<file path="src/rtl/controller_pkg.sv">
// Shared encodings for the multi-cycle RISC-V main controller: FSM states,
// supported opcodes and the ALU control field values.
package controller_pkg;

    typedef enum logic [3:0] {
        S_FETCH    = 4'd0,
        S_DECODE   = 4'd1,
        S_MEMADDR  = 4'd2,
        S_MEMREAD  = 4'd3,
        S_MEMWB    = 4'd4,
        S_MEMWRITE = 4'd5,
        S_EXECUTE  = 4'd6,
        S_RWB      = 4'd7,
        S_BRANCH   = 4'd8,
        S_TRAP     = 4'd9
    } state_e;

    localparam logic [6:0] R_TYPE = 7'b0110011;
    localparam logic [6:0] LOAD   = 7'b0000011;
    localparam logic [6:0] STORE  = 7'b0100011;
    localparam logic [6:0] BRANCH = 7'b1100011;

    localparam logic [1:0] ALU_ADD   = 2'b00;
    localparam logic [1:0] ALU_SUB   = 2'b01;
    localparam logic [1:0] ALU_FUNCT = 2'b10;

    localparam logic [1:0] SRCB_RS2  = 2'b00;
    localparam logic [1:0] SRCB_FOUR = 2'b01;
    localparam logic [1:0] SRCB_IMM  = 2'b10;

endpackage

</file>
<file path="src/rtl/multicycle_controller.sv">
// Multi-cycle main control FSM: sequences fetch/decode/execute/memory/writeback
// over one memory port and one ALU, and counts retired instructions.
module multicycle_controller
    import controller_pkg::*;
(
    input  logic        clock,
    input  logic        reset,
    input  logic [6:0]  opcode,
    input  logic        memoryReady,
    output logic        PCWrite,
    output logic        branch,
    output logic        PCSource,
    output logic        IorD,
    output logic        memoryRead,
    output logic        memoryWrite,
    output logic        IRWrite,
    output logic        memoryToRegister,
    output logic        regWrite,
    output logic        ALUSrcA,
    output logic [1:0]  ALUSrcB,
    output logic [1:0]  ALUOp,
    output logic        illegal,
    output logic [3:0]  state,
    output logic [31:0] instrCount
);

    state_e      state_q;
    state_e      next_state;
    logic [31:0] instr_count_q;
    logic        illegal_q;
    logic        retire;

    // NOTE: every state register lives in one always_ff with non-blocking
    // assignments, so all of them update from the same pre-edge values.
    always_ff @(posedge clock) begin
        if (reset) begin
            state_q       <= S_FETCH;
            instr_count_q <= '0;
            illegal_q     <= 1'b0;
        end else begin
            state_q       <= next_state;
            instr_count_q <= instr_count_q + {31'd0, retire};
            if (next_state == S_TRAP) begin
                illegal_q <= 1'b1;
            end
        end
    end

    always_comb begin
        next_state = S_FETCH;
        case (state_q)
            S_FETCH:    next_state = memoryReady ? S_DECODE : S_FETCH;
            S_DECODE: begin
                case (opcode)
                    R_TYPE:        next_state = S_EXECUTE;
                    LOAD, STORE:   next_state = S_MEMADDR;
                    BRANCH:        next_state = S_BRANCH;
                    default:       next_state = S_TRAP;
                endcase
            end
            S_MEMADDR:  next_state = (opcode == LOAD) ? S_MEMREAD : S_MEMWRITE;
            S_MEMREAD:  next_state = memoryReady ? S_MEMWB : S_MEMREAD;
            S_MEMWB:    next_state = S_FETCH;
            S_MEMWRITE: next_state = memoryReady ? S_FETCH : S_MEMWRITE;
            S_EXECUTE:  next_state = S_RWB;
            S_RWB:      next_state = S_FETCH;
            S_BRANCH:   next_state = S_FETCH;
            S_TRAP:     next_state = S_TRAP;
            default:    next_state = S_FETCH;
        endcase
    end

    // A retirement is the step back into FETCH from a final instruction state.
    always_comb begin
        retire = 1'b0;
        if (!reset && next_state == S_FETCH) begin
            case (state_q)
                S_MEMWB, S_MEMWRITE, S_RWB, S_BRANCH: retire = 1'b1;
                default:                              retire = 1'b0;
            endcase
        end
    end

    // NOTE: every output gets a default before the case, so no path through
    // this block leaves a signal unassigned and no latch is inferred.
    always_comb begin
        PCWrite          = 1'b0;
        branch           = 1'b0;
        PCSource         = 1'b0;
        IorD             = 1'b0;
        memoryRead       = 1'b0;
        memoryWrite      = 1'b0;
        IRWrite          = 1'b0;
        memoryToRegister = 1'b0;
        regWrite         = 1'b0;
        ALUSrcA          = 1'b0;
        ALUSrcB          = SRCB_RS2;
        ALUOp            = ALU_ADD;
        case (state_q)
            S_FETCH: begin
                memoryRead = 1'b1;
                ALUSrcB    = SRCB_FOUR;
                IRWrite    = memoryReady;
                PCWrite    = memoryReady;
            end
            S_DECODE: begin
                ALUSrcB = SRCB_IMM;
            end
            S_MEMADDR: begin
                ALUSrcA = 1'b1;
                ALUSrcB = SRCB_IMM;
            end
            S_MEMREAD: begin
                memoryRead = 1'b1;
                IorD       = 1'b1;
            end
            S_MEMWB: begin
                regWrite         = 1'b1;
                memoryToRegister = 1'b1;
            end
            S_MEMWRITE: begin
                memoryWrite = 1'b1;
                IorD        = 1'b1;
            end
            S_EXECUTE: begin
                ALUSrcA = 1'b1;
                ALUOp   = ALU_FUNCT;
            end
            S_RWB: begin
                regWrite = 1'b1;
            end
            S_BRANCH: begin
                ALUSrcA  = 1'b1;
                ALUOp    = ALU_SUB;
                branch   = 1'b1;
                PCSource = 1'b1;
            end
            default: ;
        endcase
        // Reset aborts the current step at once, even before the clock edge.
        if (reset) begin
            PCWrite          = 1'b0;
            branch           = 1'b0;
            PCSource         = 1'b0;
            IorD             = 1'b0;
            memoryRead       = 1'b0;
            memoryWrite      = 1'b0;
            IRWrite          = 1'b0;
            memoryToRegister = 1'b0;
            regWrite         = 1'b0;
            ALUSrcA          = 1'b0;
            ALUSrcB          = SRCB_RS2;
            ALUOp            = ALU_ADD;
        end
    end

    assign state      = state_q;
    assign instrCount = instr_count_q;
    assign illegal    = illegal_q;

endmodule

</file>
<file path="config.mk">
export PLATFORM = ihp-sg13g2
export DESIGN_NAME = multicycle_controller
export DESIGN_NICKNAME = d
export VERILOG_FILES = /design/src/rtl/controller_pkg.sv /design/src/rtl/multicycle_controller.sv
export SDC_FILE = /design/constraint.sdc
export NUM_CORES = 1
export LEC_CHECK = 0
export BUFFER_PORTS_ARGS = -buffer_cell sg13g2_buf_2
export CAP_MARGIN = 5
export CORE_ASPECT_RATIO = 1.25
export CORE_UTILIZATION = 30
export CTS_CLUSTER_DIAMETER = 200
export DETAILED_ROUTE_END_ITERATION = 8
export PLACE_DENSITY = 0.57
export SYNTH_ARGS = -nofsm -noshare
export SYNTH_HDL_FRONTEND = slang
export SYNTH_SLANG_ARGS = --single-unit
</file>
<file path="constraint.sdc">
create_clock -name clock -period 3.05 [get_ports clock]
set_clock_uncertainty 0.1 [all_clocks]
set_input_delay 0.61 -clock clock [delete_from_list [all_inputs] [get_ports clock]]
set_output_delay 0.61 -clock clock [all_outputs]
set_load 0.02 [all_outputs]
</file>
==> results of run 1 <==
==> critical path: cells and delay by family <==
family	cells	cell delay, ns
buffers and inverters	3	0.46
AO/OA/AOI/OAI	1	0.31
AND/OR/NAND/NOR	3	0.51
multiplexers	1	0.17
==> metal layers <==
layer   wire [µm]  share of wire [%]  vias to the layer above  GRT usage [%]
Metal1          -                  -                     1262              -
Metal3       3730                 41                       39           7.28
Metal4        253                2.8                        0              0
Metal2       5150                 56                      992           13.3
Metal5          0                  0                        -              0
==> stage by stage <==
stage / utilization [%] / power, µW / cells / hold WS (ns) / setup slack, ns
floorplan: - / 721 / 344 / 0.228 / 0.976
global placement: 34.9 / 737 / 403 / 0.191 / 0.853
detailed placement: 34.9 / 738 / 403 / 0.205 / 0.781
CTS: 35.9 / 969 / 415 / 0.218 / 1.00
global route: 35.9 / 997 / 415 / 0.242 / 0.892
finish: 35.9 / 958 / 415 / 0.207 / 1.00
==> cells in the final DEF (no fill, tap or decap), types with 6 or more instances in the layout <==
| cell type | synthesis | routed |
|---|---|---|
| nor2b_1 | 38 | 38 |
| buf_2 | 1 | 60 |
| nor3_1 | 9 | 9 |
| inv_1 | 9 | 12 |
| nor2_1 | 55 | 55 |
| dfrbpq_1 | 37 | 37 |
| tiehi | 1 | 37 |
| and3_1 | 6 | 6 |
| nand3_1 | 9 | 9 |
| and2_1 | 10 | 10 |
| buf_4 | 2 | 9 |
| nand2_1 | 11 | 11 |
| buf_1 | 11 | 27 |
| nand4_1 | 30 | 30 |
| mux2_1 | 34 | 34 |
==> power by group through the flow <==
| stage | clock network (µW) | logic (µW) | registers [µW] |
|---|---|---|---|
| 6_report | 228 | 67.2 | 663 |
| 5_1_grt | 259 | 75.2 | 663 |
| 4_1_cts | 239 | 67.1 | 663 |
| 3_5_place_dp | 0 | 66.9 | 671 |
| 3_3_place_gp | 0 | 65.5 | 671 |
| 2_1_floorplan | 0 | 48.3 | 673 |
==> layout make-up <==
type | instances | share of cell area [%]
repair buffers | 87 | 13.5
multi-input cells | 233 | 45.0
clock buffers | 9 | 2.38
clock inverters | 3 | 0.298
inverters | 9 | 0.893
tie cells | 37 | 4.89
flip-flops and latches | 37 | 33.0
==> kinds of logic after synthesis <==
family	count (synthesis)	synth area share, %
xor+xnor	1	0.304
mux	34	12.9
other cells	1	0.152
simple gates	187	36.0
flops	37	37.9
compound gates	11	2.50
buf+inv	37	10.2
==> worst paths after layout <==
check	start	endpoint	slack [ns]	depth (start not counted)
max	opcode[2]	instrCount[17]	1.00	8
min	illegal	illegal	0.21	2
max reg2reg	state[2]	instrCount[17]	1.12	8
min reg2reg	illegal	illegal	0.21	2
==> registers in the layout, indices dropped and copies added, names as in the netlist <==
signal,cells
state,4
illegal,1
instrCount,32
==> run_results.csv, run 1 <==
group,metric,value,unit
status,status,"completed",
drt,vias,2293,
clock_network,ctsResizeCount,0,
synthesis,ys_types,30,
synthesis,syn_avg_cell_area,15.5,µm²
die,die_area,26000,µm²
finish,stdcell_area,5490,µm²
drt,drt-total-wl,9130,µm
clock_network,cts-htree-levels,3,
clock_network,postCtsSetupBuffers,0,
power_and_ir_drop,p_leak,0.627,µW
synthesis,ys_warn_count,1,
drt,drt-initial-drc-count,108,
clock_network,clk_path_buf_depth,2,
die,core_region_area,15300,µm²
timing,slew_violations,0,
timing,rsz0062_at_grt,"no",
drt,postRouteAntennaNets,0,
die,tapCellCount,0,
global_routing,grt_max_degree,9,
global_routing,grt_pass1_vias,2324,
clock_network,cts_num_sinks,37,
synthesis,ys_top_cells_by_count,"nor2_1 (55), nor2b_1 (38), dfrbpq_1 (37)",
synthesis,synth.most_common_cell,"nor2_1",
global_routing,grt_use_total,4.97,%
drt,drc,0,
clock_network,cts_made_buffers,9,
place,io_buffers,60,
job,cap_violations,0,
place,dpl_cell_area,5340,µm²
finish,layout-drive-gt1-share,17.3,%
drt,wl_per_cell,22.0,µm
synthesis,synthTopCellsByArea,"dfrbpq_1 (38%), mux2_1 (13%), nor2_1 (8.4%), nor2b_1 (7.2%), nand4_1 (6.8%)",
global_routing,grt_pass1_wl,14600,µm
global_routing,antenna_found_initial,0,
worst_setup_path,path_cells,"buf_2, or2_1, or4_1, a22oi_1, buf_1, buf_1, nand4_1, mux2_1",
clock_network,cts.reportedPaths.clkPinSlew,0.04,ns
clock_network,clock-root-buffer,"buf_4",
finish,nNetsFinal,424,
synthesis,yosysTopAreaCell,"dfrbpq_1",
clock_network,postCtsHoldBufs,0,
drt,first_pass_iters,4,
worst_setup_path,worstSetupEndpointType,"register",
finish,antenna_cells,0,
power_and_ir_drop,p_seq_share,69.2,%
worst_setup_path,slowest_stage,"a22oi_1",
timing,worstMarginPinSlew,0.372,ns
timing,max_freq,0.489,GHz
power_and_ir_drop,p_int,796,µW
finish,multi_input_area,2470,µm²
finish,syn_to_final_growth,14.9,%
worst_setup_path,critPathRequiredTime,3.06,ns
die,initial_core_util,31.3,%
timing,drv_fanout,0,
timing,slew_headroom,85.2,%
worst_setup_path,startpoint_type,"input pin",
place,gp_congestion,0.469,
global_routing,gr-total-overflow,0,
synthesis,ys_seq_elements,37,
synthesis,synth_top_area_share,37.9,%
power_and_ir_drop,peakVddDrop,0.00131,V
synthesis,synth_ff_type,"dfrbpq_1",
die,die_w,148,µm
power_and_ir_drop,p_sw_share,16.9,%
min_path,hold_path.class,"reg -> reg",
worst_setup_path,crit_type,"in -> reg",
synthesis,yosysSeqAreaShare,37.9,%
power_and_ir_drop,clkPwrFrac,23.8,%
clock_network,clock_latency,0.23,ns
worst_setup_path,cp_slowest_stage_delay,0.31,ns
timing,period_share,67.1,%
drt,viasPerCell,5.53,
die,core.rowCount,36,
synthesis,syn_area,4780,µm²
clock_network,cts_tree,"built",
die,fp.dieH,176,µm
worst_setup_path,crit_top_cell,"buf_1",
timing,min_period,2.05,ns
finish,nFillCells,1017,
synthesis,synthCells,308,
worst_setup_path,worstPathArrival,2.06,ns
place,dpl.hpwl,7180,µm
timing,tns,0,ns
worst_setup_path,path_max_fanout,8,
die,pin_count,61,
power_and_ir_drop,switchingPower,162,µW
timing,finalHoldViolCount,0,
power_and_ir_drop,combPwrFrac,7.0,%
finish,register_area,1810,µm²
power_and_ir_drop,p_per_area,175,nW/µm²
timing,setup_viol,0,
Note: power is estimated with default switching activity, not from simulation.
==> run 2: changes to the inputs <==
Clock period 3.05 ns to 2.1 ns, I/O delays scaled along.
==> run_results.csv, run 2 (same netlist as run 1, synthesis figures left out) <==
group,metric,value,unit
timing,setup_viol,0,
global_routing,grt_pass1_vias,2324,
min_path,min_from,"illegal",
drt,wl_per_cell,21.3,µm
drt,viasPerCell,5.41,
clock_network,cts_tree,"built",
finish,syn_to_final_growth,15.9,%
drt,drt-initial-drc-count,95,
clock_network,ctsResizeCount,0,
finish,nFillCells,1028,
clock_network,postCtsSetupBuffers,0,
die,die_area,26000,µm²
clock_network,cts_num_sinks,37,
status,status,"completed",
timing,max_freq,0.578,GHz
worst_setup_path,cp_slowest_stage_delay,0.23,ns
power_and_ir_drop,p_total,1390,µW
min_path,hold_depth,2,
worst_setup_path,r2r_end,"instrCount[11]",
die,core_region_area,15300,µm²
timing,drv_fanout,0,
worst_setup_path,worstSetupEndpointType,"register",
drt,vias,2279,
worst_setup_path,path_cells,"buf_1, buf_1, nor2b_1, a22oi_1, a21o_1, buf_1, buf_1, nand4_1, mux2_1",
timing,finalHoldViolCount,0,
clock_network,postCtsHoldBufs,0,
timing,slew_violations,0,
worst_setup_path,reg2reg_slack,0.37,ns
drt,first_pass_iters,4,
finish,register_area,1810,µm²
drt,drt-total-wl,8950,µm
clock_network,clock-root-buffer,"buf_4",
finish,largest_reg_flops,32,
worst_setup_path,critPathRequiredTime,2.11,ns
finish,multi_input_area,2470,µm²
die,fp.dieH,176,µm
timing,worstMarginPinSlew,0.312,ns
clock_network,cts_made_buffers,9,
drt,dr_wl_metal3,3530,µm
timing,min_period,1.73,ns
drt,postRouteAntennaNets,0,
finish,final_cell_mix,"buf_2 (63), nor2_1 (55), nor2b_1 (38)",
die,pin_count,61,
worst_setup_path,crit_top_cell,"buf_1",
worst_setup_path,regToRegStartpoint,"state[1]",
finish,antenna_cells,0,
drt,wl_metal4,156,µm
place,dpl.hpwl,7200,µm
clock_network,clk_path_buf_depth,2,
drt,drt-metal2-wl,5270,µm
die,core.rowCount,36,
timing,rsz0062_at_grt,"no",
clock_network,clock_latency,0.22,ns
min_path,hold_path.class,"reg -> reg",
worst_setup_path,worstPathArrival,1.74,ns
die,initial_core_util,31.3,%
worst_setup_path,slowest_stage,"dfrbpq_1",
power_and_ir_drop,p_leak,0.621,µW
global_routing,gr-total-overflow,0,
place,io_buffers,60,
worst_setup_path,startpoint_type,"register",
global_routing,grt_pass1_wl,14600,µm
finish,layout-drive-gt1-share,17.8,%
worst_setup_path,worstRegToRegCells,9,
global_routing,antenna_found_initial,0,
drt,drc,0,
worst_setup_path,crit_type,"reg -> reg",
min_path,whs_endpoint,"illegal",
worst_setup_path,path_buf_inv,4,
timing,slew_headroom,87.5,%
place,gp_congestion,0.476,
power_and_ir_drop,peakVddDrop,0.00261,V
clock_network,cts-htree-levels,3,
timing,tns,0,ns
global_routing,grt_use_total,4.90,%
finish,nNetsFinal,430,
power_and_ir_drop,p_per_area,252,nW/µm²
finish,final_common_cell,"buf_2",
clock_network,cts.reportedPaths.clkPinSlew,0.04,ns
die,tapCellCount,0,
job,cap_violations,0,
die,die_w,148,µm
worst_setup_path,path_max_fanout,8,
timing,period_share,82.4,%
worst_setup_path,crit_family,"buffers and inverters",
global_routing,grt_max_degree,9,
[run 2: routing by layer]
layer / up-vias / part of all wire [%] / GRT usage (%)
Metal4: 0 / 1.7 / 0.0175
Metal3: 38 / 39 / 6.84
Metal2: 969 / 59 / 13.5
Metal1: 1272 / - / -
Metal5: - / 0 / 0
[run 2: power breakdown]
group | total [µW] | internal [µW] | switching, µW
Sequential | 962 | 958 | 3.95
Clock | 334 | 161 | 172
Combinational | 97.4 | 36.3 | 61.1
[run 2: how the worst max path moves through the flow]
stage | end | depth (start not counted) | slack (ns) | startpoint
5_1_grt | instrCount[11] | 9 | 0.19 | state[1]
2_1_floorplan | PCWrite | 4 | 0.41 | reset
4_1_cts | instrCount[11] | 9 | 0.37 | state[1]
3_3_place_gp | instrCount[30] | 7 | 0.31 | opcode[2]
3_5_place_dp | instrCount[30] | 7 | 0.24 | opcode[2]
6_report | instrCount[11] | 9 | 0.37 | state[1]
[run 2: worst register-to-register path: stages (launching register included)]
cell      delay, ns
dfrbpq_1       0.23
buf_1          0.15
buf_1          0.14
nor2b_1        0.06
a22oi_1        0.09
a21o_1         0.15
buf_1          0.16
buf_1          0.19
nand4_1        0.18
mux2_1         0.17
[run 2: through the flow]
stage | area [µm²] | cells | setup slack [ns] | hold WS, ns | util (%)
detailed placement | 5390 | 409 | 0.242 | 0.208 | 35.3
floorplan | 5040 | 344 | 0.406 | 0.228 | -
global route | 5540 | 421 | 0.189 | 0.248 | 36.2
global placement | 5390 | 409 | 0.306 | 0.199 | 35.3
CTS | 5540 | 421 | 0.367 | 0.222 | 36.2
finish | 5540 | 421 | 0.371 | 0.214 | 36.2
[run 2: cell type report]
type / instances / area share [%]
clock buffer: 9 / 2.36
clock inverter: 3 / 0.295
inverter: 9 / 0.885
multi-input combinational: 233 / 44.6
sequential: 37 / 32.7
tie: 37 / 4.85
timing repair buffer: 93 / 14.3
==> run 3: changes to the inputs <==
Clock period 2.1 ns to 1.8 ns, I/O delays scaled along.
==> run_results.csv, run 3 (same netlist as run 1, synthesis figures left out) <==
group,metric,value,unit
status,status,"completed",
drt,wl_metal4,201,µm
clock_network,ctsResizeCount,0,
power_and_ir_drop,p_sw_share,16.7,%
clock_network,cts.reportedPaths.clkPinSlew,0.04,ns
finish,nNetsFinal,436,
power_and_ir_drop,clkPwrFrac,23.6,%
power_and_ir_drop,p_per_area,290,nW/µm²
timing,finalHoldViolCount,0,
drt,drc,0,
timing,min_period,1.56,ns
drt,first_pass_iters,4,
timing,slew_headroom,91.7,%
finish,largest_reg_flops,32,
die,tapCellCount,0,
drt,postRouteAntennaNets,0,
timing,rsz0062_at_grt,"no",
min_path,min_from,"illegal",
global_routing,grt_use_total,5.07,%
worst_setup_path,reg2reg_slack,0.26,ns
timing,tns,0,ns
finish,nFillCells,1075,
worst_setup_path,worstSetupEndpointType,"primary output",
worst_setup_path,path_cells,"buf_1, nor2_1, nand2_1, nor2_1, buf_2",
finish,layout-drive-gt1-share,18.3,%
die,die_w,148,µm
clock_network,cts-htree-levels,3,
worst_setup_path,crit_family,"simple AND/OR/NAND/NOR gates",
power_and_ir_drop,switchingPower,271,µW
die,initial_core_util,31.3,%
die,core_region_area,15300,µm²
power_and_ir_drop,p_leak,0.610,µW
worst_setup_path,path_buf_inv,2,
worst_setup_path,r2r_end,"instrCount[30]",
place,io_buffers,60,
worst_setup_path,startpoint_type,"register",
worst_setup_path,path_max_fanout,6,
finish,final_common_cell,"buf_2",
clock_network,cts_tree,"built",
power_and_ir_drop,combPwrFrac,7.1,%
clock_network,clock-root-buffer,"buf_4",
timing,max_freq,0.642,GHz
clock_network,cts_num_sinks,37,
clock_network,clock_latency,0.23,ns
worst_setup_path,slowest_stage,"dfrbpq_1",
die,core.rowCount,36,
drt,top_layer,"Metal5",
global_routing,grt_pass1_vias,2365,
worst_setup_path,crit_type,"reg -> out",
drt,drt-total-wl,9250,µm
finish,stdcell_area,5600,µm²
worst_setup_path,crit_top_cell,"nor2_1",
min_path,whs_endpoint,"illegal",
timing,period_share,86.6,%
job,cap_violations,0,
drt,viasPerCell,5.49,
global_routing,grt_max_degree,9,
clock_network,cts_made_buffers,9,
worst_setup_path,critPathRequiredTime,1.34,ns
drt,vias,2343,
global_routing,grt_pass1_wl,15000,µm
clock_network,clk_path_buf_depth,2,
finish,final_cell_mix,"buf_2 (65), nor2_1 (55), nor2b_1 (38)",
min_path,hold_path.class,"reg -> reg",
timing,hold_ws,0.202,ns
power_and_ir_drop,p_seq_share,69.3,%
min_path,hold_depth,2,
drt,drt-metal2-wl,5320,µm
die,die_area,26000,µm²
worst_setup_path,worstRegToRegCells,6,
drt,dr_wl_metal3,3720,µm
place,dpl_cell_area,5440,µm²
place,gp_congestion,0.470,
die,pin_count,61,
timing,drv_fanout,0,
drt,wl_per_cell,21.7,µm
die,fp.dieH,176,µm
finish,antenna_cells,0,
timing,slew_violations,0,
timing,setup_viol,0,
power_and_ir_drop,p_int,1350,µW
drt,drt-initial-drc-count,127,
worst_setup_path,worstPathArrival,1.10,ns
power_and_ir_drop,peakVddDrop,0.00464,V
place,dpl.hpwl,7390,µm
global_routing,antenna_found_initial,0,
finish,final_cells,427,
worst_setup_path,regToRegStartpoint,"instrCount[2]",
finish,final_util,36.6,%
global_routing,gr-total-overflow,0,
finish,syn_to_final_growth,17.2,%
timing,worstMarginPinSlew,0.209,ns
worst_setup_path,cp_slowest_stage_delay,0.21,ns
place,placed_cells,413,
[run 3: changes by cell type in the layout (fill, tap and decap cells not counted), sizes merged]
cell / previous run / this run
buf: 102 / 108
[run 3: area by class of cell]
class	instances	area, µm²	share of cell area (%)
Sequential cell	37	1810	32.4
Clock inverter	3	16.3	0.292
Clock buffer	9	131	2.33
Tie cell	37	269	4.80
Inverter	9	49.0	0.875
Timing Repair Buffer	99	853	15.2
Multi-Input combinational cell	233	2470	44.1
[run 3: tightest hold or removal path, cell delays in order, from the launching register on]
cell      delay (ns)
dfrbpq_1        0.19
nand2b_1        0.04
o21ai_1         0.04
[run 3: worst max path at each step]
stage	startpoint	to	slack, ns	cells after the start
6_report	state[3]	memoryWrite	0.24	5
5_1_grt	instrCount[0]	instrCount[14]	0.08	6
4_1_cts	instrCount[0]	instrCount[14]	0.13	6
3_5_place_dp	opcode[2]	instrCount[13]	0.10	8
3_3_place_gp	opcode[2]	instrCount[17]	0.12	8
2_1_floorplan	reset	PCWrite	0.23	4
[run 3: what timing repair did]
action	CTS	global route
setup endpoints to repair	0	2
endpoints found under the hold margin	0	0
setup buffers	0	2
hold buffers	0	0
[run 3: metal layers]
layer	vias to the layer above	GRT usage [%]
Metal1	1285	-
Metal4	6	0
Metal3	37	7.20
Metal2	1015	13.8
Metal5	-	0
[run 3: power groups by stage]
stage                     Sequential (µW)  Clock, µW  Combinational, µW
after global routing                 1120        440                129
after detailed placement             1140          0                114
after CTS                            1120        401                115
after floorplan                      1140          0               81.9
after global placement               1140          0                112
final                                1120        383                115
[run 3: metrics by stage]
step,total power (µW),setup WS (ns)
4_1_cts,1640,0.134
6_report,1620,0.241
3_5_place_dp,1250,0.104
2_1_floorplan,1220,0.226
5_1_grt,1690,0.0812
3_3_place_gp,1250,0.118
